[src/rtl/mc_control_unit.sv]
// Multicycle ARM-subset control unit: main FSM with registered Moore
// controls, ALU decoder, condition flags register and condition check.
module mc_control_unit (
  input  logic       clk,
  input  logic       rst,
  input  logic [3:0] Cond,
  input  logic [1:0] Op,
  input  logic [5:0] Funct,
  input  logic [3:0] Rd,
  input  logic [3:0] ALUFlags,
  output logic       PCWrite,
  output logic       IRWrite,
  output logic       RegWrite,
  output logic       MemWrite,
  output logic       AdrSrc,
  output logic       ALUSrcA,
  output logic [1:0] ALUSrcB,
  output logic [1:0] ResultSrc,
  output logic [1:0] ImmSrc,
  output logic [1:0] RegSrc,
  output logic [1:0] ALUControl,
  output logic [3:0] state
);

  typedef enum logic [3:0] {
    S_FETCH  = 4'd0,
    S_DECODE = 4'd1,
    S_MEMADR = 4'd2,
    S_MEMRD  = 4'd3,
    S_MEMWB  = 4'd4,
    S_MEMWR  = 4'd5,
    S_EXECR  = 4'd6,
    S_EXECI  = 4'd7,
    S_ALUWB  = 4'd8,
    S_BRANCH = 4'd9
  } state_t;

  // Moore control bundle, registered together with the state so every
  // control is a flop output for the state it belongs to.
  typedef struct packed {
    logic       next_pc;
    logic       ir_w;
    logic       reg_w;
    logic       mem_w;
    logic       branch;
    logic       alu_op;
    logic       adr_src;
    logic       alu_src_a;
    logic [1:0] alu_src_b;
    logic [1:0] result_src;
  } ctl_t;

  state_t     state_q, state_d;
  ctl_t       ctl_q, ctl_d;
  logic [3:0] flags_q, flags_d;   // {N,Z,C,V}
  logic [1:0] flag_w;
  logic       no_write;
  logic       cond_ex;
  logic       pcs;
  logic [3:0] cmd;

  assign cmd = Funct[4:1];

  // Per-state Moore control values; anything not listed stays 0.
  function automatic ctl_t moore_ctl(input state_t s);
    ctl_t c;
    c = '0;
    case (s)
      S_FETCH: begin
        c.alu_src_a = 1'b1; c.alu_src_b = 2'b10; c.result_src = 2'b10;
        c.ir_w = 1'b1; c.next_pc = 1'b1;
      end
      S_DECODE: begin
        c.alu_src_a = 1'b1; c.alu_src_b = 2'b10; c.result_src = 2'b10;
      end
      S_MEMADR: c.alu_src_b = 2'b01;
      S_MEMRD:  c.adr_src = 1'b1;
      S_MEMWB: begin
        c.result_src = 2'b01; c.reg_w = 1'b1;
      end
      S_MEMWR: begin
        c.adr_src = 1'b1; c.mem_w = 1'b1;
      end
      S_EXECR:  c.alu_op = 1'b1;
      S_EXECI: begin
        c.alu_src_b = 2'b01; c.alu_op = 1'b1;
      end
      S_ALUWB:  c.reg_w = 1'b1;
      S_BRANCH: begin
        c.alu_src_b = 2'b01; c.result_src = 2'b10; c.branch = 1'b1;
      end
      default:  c = '0;
    endcase
    return c;
  endfunction

  // Next-state logic; unused encodings fall back to FETCH.
  always_comb begin
    state_d = S_FETCH;
    case (state_q)
      S_FETCH:  state_d = S_DECODE;
      S_DECODE: begin
        case (Op)
          2'b00:   state_d = Funct[5] ? S_EXECI : S_EXECR;
          2'b01:   state_d = S_MEMADR;
          2'b10:   state_d = S_BRANCH;
          default: state_d = S_FETCH;
        endcase
      end
      S_MEMADR: state_d = Funct[0] ? S_MEMRD : S_MEMWR;
      S_MEMRD:  state_d = S_MEMWB;
      S_EXECR:  state_d = S_ALUWB;
      S_EXECI:  state_d = S_ALUWB;
      default:  state_d = S_FETCH;
    endcase
    ctl_d = moore_ctl(state_d);
  end

  // State and Moore control registers.
  always_ff @(posedge clk or posedge rst) begin
    if (rst) begin
      state_q <= S_FETCH;
      ctl_q   <= moore_ctl(S_FETCH);
    end else begin
      state_q <= state_d;
      ctl_q   <= ctl_d;
    end
  end

  // ALU decoder; NoWrite follows the current Funct regardless of state.
  always_comb begin
    ALUControl = 2'b00;
    flag_w     = 2'b00;
    no_write   = (cmd == 4'b1010);
    if (ctl_q.alu_op) begin
      case (cmd)
        4'b0100: ALUControl = 2'b00;
        4'b0010: ALUControl = 2'b01;
        4'b0000: ALUControl = 2'b10;
        4'b1100: ALUControl = 2'b11;
        4'b1010: ALUControl = 2'b01;
        default: ALUControl = 2'b00;
      endcase
      flag_w[1] = Funct[0];
      flag_w[0] = Funct[0] & ((ALUControl == 2'b00) | (ALUControl == 2'b01));
      if (cmd == 4'b1010) flag_w = 2'b11;
    end
  end

  // Condition check against the stored flags.
  always_comb begin
    cond_ex = 1'b0;
    case (Cond)
      4'b0000: cond_ex = flags_q[2];
      4'b0001: cond_ex = ~flags_q[2];
      4'b0010: cond_ex = flags_q[1];
      4'b0011: cond_ex = ~flags_q[1];
      4'b0100: cond_ex = flags_q[3];
      4'b0101: cond_ex = ~flags_q[3];
      4'b0110: cond_ex = flags_q[0];
      4'b0111: cond_ex = ~flags_q[0];
      4'b1000: cond_ex = flags_q[1] & ~flags_q[2];
      4'b1001: cond_ex = ~flags_q[1] | flags_q[2];
      4'b1010: cond_ex = (flags_q[3] == flags_q[0]);
      4'b1011: cond_ex = (flags_q[3] != flags_q[0]);
      4'b1100: cond_ex = ~flags_q[2] & (flags_q[3] == flags_q[0]);
      4'b1101: cond_ex = flags_q[2] | (flags_q[3] != flags_q[0]);
      4'b1110: cond_ex = 1'b1;
      default: cond_ex = 1'b0;
    endcase
  end

  // Flags capture on the edge leaving an execute state, gated by CondEx.
  always_comb begin
    flags_d = flags_q;
    if (((state_q == S_EXECR) || (state_q == S_EXECI)) && cond_ex) begin
      if (flag_w[1]) flags_d[3:2] = ALUFlags[3:2];
      if (flag_w[0]) flags_d[1:0] = ALUFlags[1:0];
    end
  end

  // Flags register.
  always_ff @(posedge clk or posedge rst) begin
    if (rst) flags_q <= 4'b0000;
    else     flags_q <= flags_d;
  end

  // Write enables are held low for the whole of reset so an aborted
  // instruction cannot write anything.
  always_comb begin
    pcs       = (ctl_q.reg_w & (Rd == 4'hF)) | ctl_q.branch;
    PCWrite   = ~rst & (ctl_q.next_pc | (pcs & cond_ex));
    IRWrite   = ~rst & ctl_q.ir_w;
    RegWrite  = ~rst & ctl_q.reg_w & cond_ex & ~no_write;
    MemWrite  = ~rst & ctl_q.mem_w & cond_ex;
    AdrSrc    = ctl_q.adr_src;
    ALUSrcA   = ctl_q.alu_src_a;
    ALUSrcB   = ctl_q.alu_src_b;
    ResultSrc = ctl_q.result_src;
    ImmSrc    = Op;
    RegSrc    = {(Op == 2'b01), (Op == 2'b10)};
    state     = state_q;
  end

endmodule

[config.mk]
export PLATFORM = ihp-sg13g2
export DESIGN_NAME = mc_control_unit
export DESIGN_NICKNAME = d
export VERILOG_FILES = /design/src/rtl/mc_control_unit.sv
export SDC_FILE = /design/constraint.sdc
export NUM_CORES = 1
export LEC_CHECK = 0
export BUFFER_PORTS_ARGS = -buffer_cell sg13g2_buf_2
export CAP_MARGIN = 5
export CORE_UTILIZATION = 36
export CTS_BUF_LIST = sg13g2_buf_8 sg13g2_buf_16
export DETAILED_ROUTE_END_ITERATION = 12
export PLACE_DENSITY = 0.66
export RECOVER_POWER = 50
export SETUP_SLACK_MARGIN = 0.5
export SYNTH_ARGS = -nofsm -noshare
export SYNTH_HDL_FRONTEND = slang
export SYNTH_SLANG_ARGS = --single-unit
[constraint.sdc]
create_clock -name clk -period 2.3 [get_ports clk]
set_clock_uncertainty 0.05 [all_clocks]
set_input_delay 0.46 -clock clk [delete_from_list [all_inputs] [get_ports clk]]
set_output_delay 0.46 -clock clk [all_outputs]
set_load 0.005 [all_outputs]
==> metrics, run 1 <==
outcome=complete, no violations; Slew @ Worst Pin=between 0.2 and 0.3 ns; wire length on Metal4=67 um; total track usage=0.0473; Metal2 WL=roughly 2100 um; kind of critical path=in -> out; Synthesized Nets=126; routed length per instance=23.9 um; CTS Buffer Depth=2; largest net degree at the start of global routing=9; Syn Inst Count=about 100; IO Pins=42; VDD IR-drop max=2.06 mV; Root Buffer=buf_8; TNS Setup=0 ns; PortBufs=41; Initial Utilization=0.372; vias after detailed routing=845; initial antenna violation count=0; Core ar.=4740 sq um; Worst setup SP type=input pin; Required @ worst endpoint=approximately 1.8 ns; Die Area=between 10000 and 15000 sq um; hold depth=1; Syn. warnings=1; final hold violations=0; most frequent cells in the layout=29 x buf_2, 18 x dfrbpq_1, 15 x buf_1; Final setup viols=0; DRT Pass-1 Iters=4; pre-CTS setup slack=about 0.30 ns; pins over their fanout limit=0; synthesis-to-finish area growth=28.0%; Post-Syn Area=1760 sq um; Antenna Cells=0; CP arrival=1.39 ns; R2R Path End=flags_q[0]$_DFFE_PP0P_; dpl hpwl=between 2000 and 3000 um; drt initial violations=87; drt drc=0; Worst Setup Slack, final=0.400 ns; Slew Limit Fails=0; clock latency at the later pin of the worst-skew pair=0.14 ns; synthesized area per cell=17.0 sq um; Hold Path Class=reg -> reg; final net count=172; TritonCTS clock tree=done; RSZ-0062 raised after global routing=yes; #FFs+latches synth=18; Tcrit/Tclk final=0.826; H-tree levels=2; vias per std cell=5.63; Worst setup startpoint=Cond[2]; ratio of cells with drive above 1 in the final layout=0.253; Tapcell Cnt=0; R2R Setup Slk=0.99 ns; r2r startpoint=flags_q[0]$_DFFE_PP0P_; Leak Pwr=167 nW; Die Y=105 um; sequential cell area fraction in the yosys report=0.500; most common cell after layout, fill and taps aside=buf_2; Total Wirelength=3590 um; CP Capture Type=output port; routed wl Metal3=1400 um; gr ovfl total=0; CTS sink cnt=18; P per Cell Area=465 nW/um^2; Clock transition at path regs=0.02 ns; first-pass GRT wire length=roughly 5700 um; end of the critical path=PCWrite; total CTS buffers=5; GPL Wtd Cong=0.541; Die W=105 um; Slew headroom=0.900; Final Core Density=0.477; top fanout value on the critical path=3; Antenna Nets Post-Route=0; vias in the first global route=between 800 and 900; Max Clock Freq=0.526 GHz; worst-case reg-to-reg path depth=7; Placement Rows=18; Final min period=roughly 1.9 ns; synth unique cells=27; Max-Cap Viols=0
-- logic make-up (layout without fill, tap and decap cells) --
| logic type | Yosys count | count (layout) | synth area share |
|---|---|---|---|
| compound gates | 10 | 10 | 0.0648 |
| mux | 6 | 6 | 0.0730 |
| simple gates | 49 | 49 | 0.276 |
| buf+inv | 18 | 64 | 0.0617 |
| xor+xnor | 3 | 3 | 0.0247 |
| flops | 18 | 18 | 0.500 |
-- metrics by stage --
step                      std cells  hold slack, ns  power [mW]  area (sq um)
after detailed placement        141           0.277       0.825          2110
final                           150           0.278        1.05          2260
after floorplan                 104           0.239       0.720          1760
after global routing            150           0.309        1.11          2260
after global placement          141           0.258       0.820          2110
after CTS                       149           0.284        1.07          2280
-- critical path: stages --
cell and delay (ns):
buf_16 0.06, buf_1 0.06, nand2_2 0.04, mux2_1 0.17, o21ai_1 0.12, nand4_1 0.15
and2_2 0.14, a21o_1 0.11, buf_2 0.08
-- metal layers --
metal | GRT usage | vias to the layer above | share of wire
Metal5 | 0 | - | 0
Metal4 | 0.00179 | 0 | 0.019
Metal3 | 0.0648 | 15 | 0.39
Metal2 | 0.132 | 379 | 0.59
Metal1 | - | 451 | -
-- state kept, by name, indices dropped and copies added (netlist names) --
| register | count |
|---|---|
| state | 4 |
| ctl_q | 5 |
| ResultSrc | 2 |
| flags_q | 4 |
| ALUSrcB | 1 |
| AdrSrc | 1 |
| ALUSrcA | 1 |
-- synthesized netlist by cell type --
cell      count  share of area
nor2b_1       4          0.021
nor2_1        9          0.037
a221oi_1      2          0.016
and3_1        3          0.022
or3_1         1         0.0072
mux2_1        5          0.051
or2_1         2          0.010
nand2b_1      7          0.036
nand2_2       1         0.0062
and2_1        4          0.021
nand4_1       2          0.012
nor4_1        1         0.0062
inv_1        12          0.037
dfrbpq_1     18           0.50
a21o_1        2          0.014
or4_1         2          0.016
o21ai_1       2          0.010
nor3_1        3          0.015
and4_1        1         0.0082
a21oi_1       3          0.015
buf_1         6          0.025
mux4_1        1          0.022
xor2_1        3          0.025
nand2_1       4          0.016
nor4_2        1          0.012
nand3b_1      4          0.029
a21oi_2       1         0.0082
-- how the worst min path moves through the flow --
stage,from,to,slack [ns]
after global routing,flags_q[1]$_DFFE_PP0P_,flags_q[1]$_DFFE_PP0P_,0.31
final,state[3]$_DFF_PP0_,state[3]$_DFF_PP0_,0.28
after floorplan,state[3]$_DFF_PP0_,state[3]$_DFF_PP0_,0.24
after global placement,state[3]$_DFF_PP0_,state[3]$_DFF_PP0_,0.26
after CTS,state[3]$_DFF_PP0_,state[3]$_DFF_PP0_,0.28
after detailed placement,state[3]$_DFF_PP0_,state[3]$_DFF_PP0_,0.28
-- power breakdown --
part           switching (mW)  internal [mW]
Clock                  0.0800          0.162
Sequential             0.0426          0.544
Combinational           0.113          0.108
Total                   0.236          0.815
-- layout make-up --
cell class / count / area [sq um]
clock inverters: 2 / 10.9
multi-input cells: 68 / 764
repair buffers: 45 / 417
inverters: 12 / 65.3
clock buffers: 5 / 118
flip-flops and latches: 18 / 882
fillers: 284 / 2480
-- timing repair --
| item | in CTS | in global routing |
|---|---|---|
| pin swaps | 3 | 2 |
| setup endpoints to repair | 3 | 3 |
| setup buffers | 1 | 1 |
| hold buffers | 0 | 0 |
| resized for setup | 2 | 1 |
Power figures use the tool's default switching activity.
==> run 2: changes to the inputs <==
PLACE_DENSITY = 0.68   (was 0.66)
clock period = 1.7 ns   (was 2.3 ns; I/O delays follow)
==> metrics, run 2 (synthesis gave the netlist of run 1 again) <==
outcome=complete, no violations (unchanged); Placement Rows=18 (unchanged); most common cell after layout, fill and taps aside=buf_2 (unchanged); vias per std cell=5.58 (was 5.63); ratio of cells with drive above 1 in the final layout=0.291 (was 0.253); vias in the first global route=894 (unchanged); layer with the highest usage=Metal2 (unchanged); P per Cell Area=605 nW/um^2 (was 465 nW/um^2); CP arrival=1.28 ns (was 1.39 ns); Die W=105 um (unchanged); Slew @ Worst Pin=0.257 ns (was 0.251 ns); DRT Pass-1 Iters=4 (unchanged); Final Power=1.45 mW (was 1.05 mW); area of the multi-input gates=786 sq um (was 764 sq um); Metal2 Use GR=0.151 (was 0.132); GR Layer Usage Metal4=0.00134 (was 0.00179); Max Clock Freq=0.598 GHz; CP Capture Type=output port (unchanged); top fanout value on the critical path=3 (unchanged); Metal3 usage=0.0668 (was 0.0648); PortBufs=41 (unchanged); CTS hold repair buffers=0 (unchanged); initial antenna violation count=0 (unchanged); routed length per instance=24.5 um (was 23.9 um); largest net degree at the start of global routing=9 (unchanged); TritonCTS clock tree=done (unchanged); GPL Wtd Cong=0.522 (was 0.541); IO Pins=42 (unchanged); most frequent cells in the layout=29 x buf_2, 21 x buf_1, 16 x dfrbpq_1 (was 29 x buf_2, 18 x dfrbpq_1, 15 x buf_1); VDD IR-drop max=8.42 mV (was 2.06 mV); Biggest register=ctl_q (unchanged); Tapcell Cnt=0 (unchanged); Root Buffer=buf_8 (unchanged); Final setup viols=0 (unchanged); fillers=294 (was 284); dpl hpwl=3080 um (was 2990 um); Core ar.=4740 sq um (unchanged); gr ovfl total=0 (unchanged); Hold Slack=0.271 ns (was 0.278 ns); Leak Pwr=159 nW (was 167 nW); Antenna Cells=0 (unchanged); Tcrit/Tclk final=0.984; worst-case reg-to-reg path depth=12 (was 7); CTS Buffer Depth=2 (unchanged); Max-Cap Viols=0 (unchanged); synthesis-to-finish area growth=35.8% (was 28.0%); CTS sink cnt=18 (unchanged); Hold Path Class=reg -> reg (unchanged); kind of critical path=in -> out (unchanged); H-tree levels=2 (unchanged); final hold violations=0 (unchanged); clock latency at the later pin of the worst-skew pair=0.14 ns (about the same); total CTS buffers=5 (unchanged); Initial Utilization=0.372 (unchanged); vias after detailed routing=881 (was 845); Die Area=11000 sq um (unchanged); Worst setup SP type=input pin (unchanged); Required @ worst endpoint=1.31 ns (was 1.79 ns); pins over their fanout limit=0 (unchanged); Clock transition at path regs=0.02 ns (about the same); final net count=180 (was 172); total track usage=0.0521 (was 0.0473); first-pass GRT wire length=6030 um (was 5670 um); hold depth=1 (unchanged); Slew Limit Fails=0 (unchanged); Antenna Nets Post-Route=0 (unchanged); Slew headroom=0.898 (was 0.900); drt drc=0 (unchanged); Total Wirelength=3870 um (was 3590 um); register area=885 sq um (was 882 sq um); Largest register FFs=5 (unchanged); drt initial violations=64 (was 87); Final min period=1.67 ns; RSZ-0062 raised after global routing=yes (unchanged); Die Y=105 um (unchanged)
## run 2: report_power, final
group	internal (mW)	switching (mW)
Clock	0.220	0.113
Sequential	0.737	0.0560
Combinational	0.161	0.161
## run 2: metrics by stage
stage	instance area, sq um	worst slack (ns)	TNS (ns)	util	instances
after floorplan	1760	0.221	0	-	104
after global placement	2120	0.0243	0	0.448	143
after detailed placement	2120	-0.0145	-0.0145	0.448	143
after CTS	2380	0.0426	0	0.503	158
after global routing	2400	-0.0334	-0.0349	0.506	158
final	2400	0.0277	0	0.506	158
## run 2: final timing paths
kind,start,to,slack (ns)
worst max-delay path,Cond[2],PCWrite,0.03
worst min-delay path,state[3]$_DFF_PP0_,state[3]$_DFF_PP0_,0.27
min in group asynchronous,rst,ctl_q[7]$_DFF_PP0_,0.58
worst min register to register,state[3]$_DFF_PP0_,state[3]$_DFF_PP0_,0.27
max in group asynchronous,rst,state[2]$_DFF_PP0_,0.77
worst max register to register,flags_q[3]$_DFFE_PP0P_,flags_q[0]$_DFFE_PP0P_,0.10
## run 2: final cells by class
type | count | area share
clock buffers | 5 | 0.0492
clock inverters | 2 | 0.00455
inverters | 12 | 0.0273
multi-input cells | 68 | 0.328
flip-flops and latches | 18 | 0.370
repair buffers | 53 | 0.221
## run 2: worst max-delay path, stage by stage
cell and delay [ns]:
buf_16 0.05, mux4_1 0.21, xor2_1 0.12, a21oi_2 0.07
nand4_1 0.15, and2_2 0.15, a21o_1 0.11, buf_2 0.08
## run 2: metal layers
metal	up-vias	wire [um]
Metal2	397	2280
Metal5	-	0
Metal3	14	1510
Metal4	0	73
Metal1	470	-
## run 2: timing repair
item / in CTS / in global routing
setup buffers: 8 / 0
pin swaps: 5 / 7
resized for setup: 8 / 7
hold endpoints to repair: 0 / 0
endpoints found under the setup margin: 8 / 10
==> run 3: changes to the inputs <==
CELL_PAD_IN_SITES_DETAIL_PLACEMENT = 2   (was default)
CELL_PAD_IN_SITES_GLOBAL_PLACEMENT = 2   (was default)
CORE_UTILIZATION = 27   (was 36)
MAX_ROUTING_LAYER = Metal4   (was default)
PLACE_DENSITY = 0.79   (was 0.68)
==> metrics, run 3 (synthesis gave the netlist of run 1 again) <==
vias per std cell=5.45 (was 5.58); Placement Rows=21 (was 18); vias after detailed routing=894 (was 881); ratio of cells with drive above 1 in the final layout=0.305 (was 0.291); Final Power=1.49 mW (was 1.45 mW); IO Pins=42 (unchanged); Biggest register=ctl_q (unchanged); sequential power share=0.540 (was 0.548); Crit path buffers/inverters=8 (was 2); critical path's largest stage delay=0.22 ns (was 0.21 ns); Root Buffer=buf_8 (unchanged); initial antenna violation count=0 (unchanged); most frequent cells in the layout=35 x buf_2, 22 x buf_1, 17 x dfrbpq_1 (was 29 x buf_2, 21 x buf_1, 16 x dfrbpq_1); Largest register FFs=5 (unchanged); total track usage=0.0682 (was 0.0521); PortBufs=41 (unchanged); R2R Path End=flags_q[3]$_DFFE_PP0P_ (was flags_q[0]$_DFFE_PP0P_); CTS Buffer Depth=2 (unchanged); Die Y=116 um (was 105 um); total CTS buffers=5 (unchanged); Sw Ratio=0.237 (was 0.228); Power Internal=1.14 mW (was 1.12 mW); GPL Wtd Cong=0.692 (was 0.522); CTS hold repair buffers=0 (unchanged); family with the most delay on the worst path=buffers and inverters (was simple AND/OR/NAND/NOR gates); Tcrit/Tclk final=0.971 (was 0.984); Clock transition at path regs=0.02 ns (about the same); TritonCTS clock tree=done (unchanged); Required @ worst endpoint=1.67 ns (was 1.31 ns); Die Area=13400 sq um (was 11000 sq um); Critical Path Stages=14 (was 8); dpl hpwl=3580 um (was 3080 um); synthesis-to-finish area growth=37.9% (was 35.8%); Slowest cell on crit path=mux4_1 (unchanged); Final setup viols=0 (unchanged); first-pass GRT wire length=7190 um (was 6030 um); Tapcell Cnt=0 (unchanged); Worst Setup Slack, final=0.0493 ns (was 0.0277 ns); routed length per instance=28.0 um (was 24.5 um); kind of critical path=in -> reg (was in -> out); Crit path top cell by count=buf_1; Final min period=1.65 ns (was 1.67 ns); worst-case reg-to-reg path depth=13 (was 12); P_sw=0.354 mW (was 0.329 mW); VDD IR-drop max=3.19 mV (was 8.42 mV); largest net degree at the start of global routing=9 (unchanged); TNS Setup=0 ns (unchanged); drt drc=0 (unchanged); Worst setup SP type=input pin (unchanged); H-tree levels=2 (unchanged); Slew Limit Fails=0 (unchanged); end of the critical path=flags_q[3]$_DFFE_PP0P_ (was PCWrite); Max-Cap Viols=0 (unchanged); Hold Path Class=reg -> reg (unchanged); drt initial violations=51 (was 64); Die W=116 um (was 105 um); CP arrival=1.62 ns (was 1.28 ns); RSZ-0062 raised after global routing=yes (unchanged); R2R Setup Slk=0.12 ns (was 0.10 ns); Core ar.=6360 sq um (was 4740 sq um); CP Capture Type=flip-flop (was output port); final hold violations=0 (unchanged); top fanout value on the critical path=2 (was 3); DRT Pass-1 Iters=4 (unchanged); Total Wirelength=4590 um (was 3870 um); vias in the first global route=997 (was 894); Slew headroom=0.891 (was 0.898); Worst setup startpoint=Cond[2] (unchanged); gr ovfl total=0 (unchanged); most common cell after layout, fill and taps aside=buf_2 (unchanged); Comb pwr share=0.239 (was 0.222); Antenna Cells=0 (unchanged); design area=2430 sq um (was 2400 sq um); outcome=complete, no violations (unchanged); pins over their fanout limit=0 (unchanged); Initial Utilization=0.277 (was 0.372); clock latency at the later pin of the worst-skew pair=0.14 ns (about the same); Leak Pwr=252 nW (was 159 nW); pre-CTS setup slack=0.00628 ns (was -0.0145 ns); worst path cell trace=buf_16 -> mux4_1 -> xor2_1 -> a21oi_2 -> nand4_1 -> buf_1 -> buf_1 -> buf_1 -> buf_1 -> buf_1 -> buf_2 -> buf_2 -> nand2_2 -> mux2_1 (was buf_16 -> mux4_1 -> xor2_1 -> a21oi_2 -> nand4_1 -> and2_2 -> a21o_1 -> buf_2); final net count=186 (was 180); P per Cell Area=613 nW/um^2 (was 605 nW/um^2); r2r startpoint=flags_q[0]$_DFFE_PP0P_ (was flags_q[3]$_DFFE_PP0P_); CTS sink cnt=18 (unchanged); Clock Power Share=0.221 (was 0.230); Antenna Nets Post-Route=0 (unchanged); Slew @ Worst Pin=0.274 ns (was 0.257 ns); Max Clock Freq=0.606 GHz (was 0.598 GHz); Placed Area=2120 sq um (unchanged)
-- run 3: changes by cell type in the layout (fill, tap and decap cells not counted), sizes merged --
cell  delta
buf      +6
-- run 3: worst min-delay path by stage --
stage	start	endpoint	cells after the start
final	flags_q[1]$_DFFE_PP0P_	flags_q[1]$_DFFE_PP0P_	1
after global routing	flags_q[1]$_DFFE_PP0P_	flags_q[1]$_DFFE_PP0P_	1
after CTS	flags_q[1]$_DFFE_PP0P_	flags_q[1]$_DFFE_PP0P_	1
after detailed placement	flags_q[1]$_DFFE_PP0P_	flags_q[1]$_DFFE_PP0P_	1
after global placement	state[3]$_DFF_PP0_	state[3]$_DFF_PP0_	1
after floorplan	state[3]$_DFF_PP0_	state[3]$_DFF_PP0_	1
-- run 3: per-stage QoR --
| step | cells | util | hold WS, ns |
|---|---|---|---|
| floorplan | 104 | - | 0.239 |
| global placement | 143 | 0.333 | 0.273 |
| detailed placement | 143 | 0.333 | 0.279 |
| CTS | 161 | 0.382 | 0.283 |
| global route | 164 | 0.382 | 0.297 |
| finish | 164 | 0.382 | 0.280 |
-- run 3: final cells by class --
class	count	area (sq um)
multi-input cells	68	786
repair buffers	59	568
clock buffers	5	118
clock inverters	2	10.9
inverters	12	65.3
fillers	456	3930
flip-flops and latches	18	884
-- run 3: worst reg2reg max path: stages, from the launching register on --
cell and delay [ns]:
dfrbpq_1 0.19, mux4_1 0.21, xor2_1 0.12, a21oi_2 0.07, nand4_1 0.14, buf_1 0.10
buf_1 0.06, buf_1 0.06, buf_1 0.06, buf_1 0.06, buf_2 0.07, buf_2 0.08
nand2_2 0.04, mux2_1 0.16
-- run 3: what timing repair did --
action,4_1_cts,5_1_grt
setup buffers,11,3
pin swaps,8,7
hold endpoints to repair,0,0
endpoints found under the setup margin,9,11
gates resized for setup,11,5
-- run 3: power by group through the flow --
stage | clock network (mW) | registers (mW) | logic, mW
floorplan | 0 | 0.783 | 0.191
global placement | 0 | 0.800 | 0.317
detailed placement | 0 | 0.805 | 0.330
CTS | 0.337 | 0.806 | 0.360
global route | 0.358 | 0.818 | 0.406
finish | 0.330 | 0.805 | 0.357
-- run 3: layer usage --
metal / global-route usage / routed length [um]
Metal3: 0.0574 / 1620
Metal5: - / 0
Metal4: 0 / 8
Metal2: 0.151 / 2970
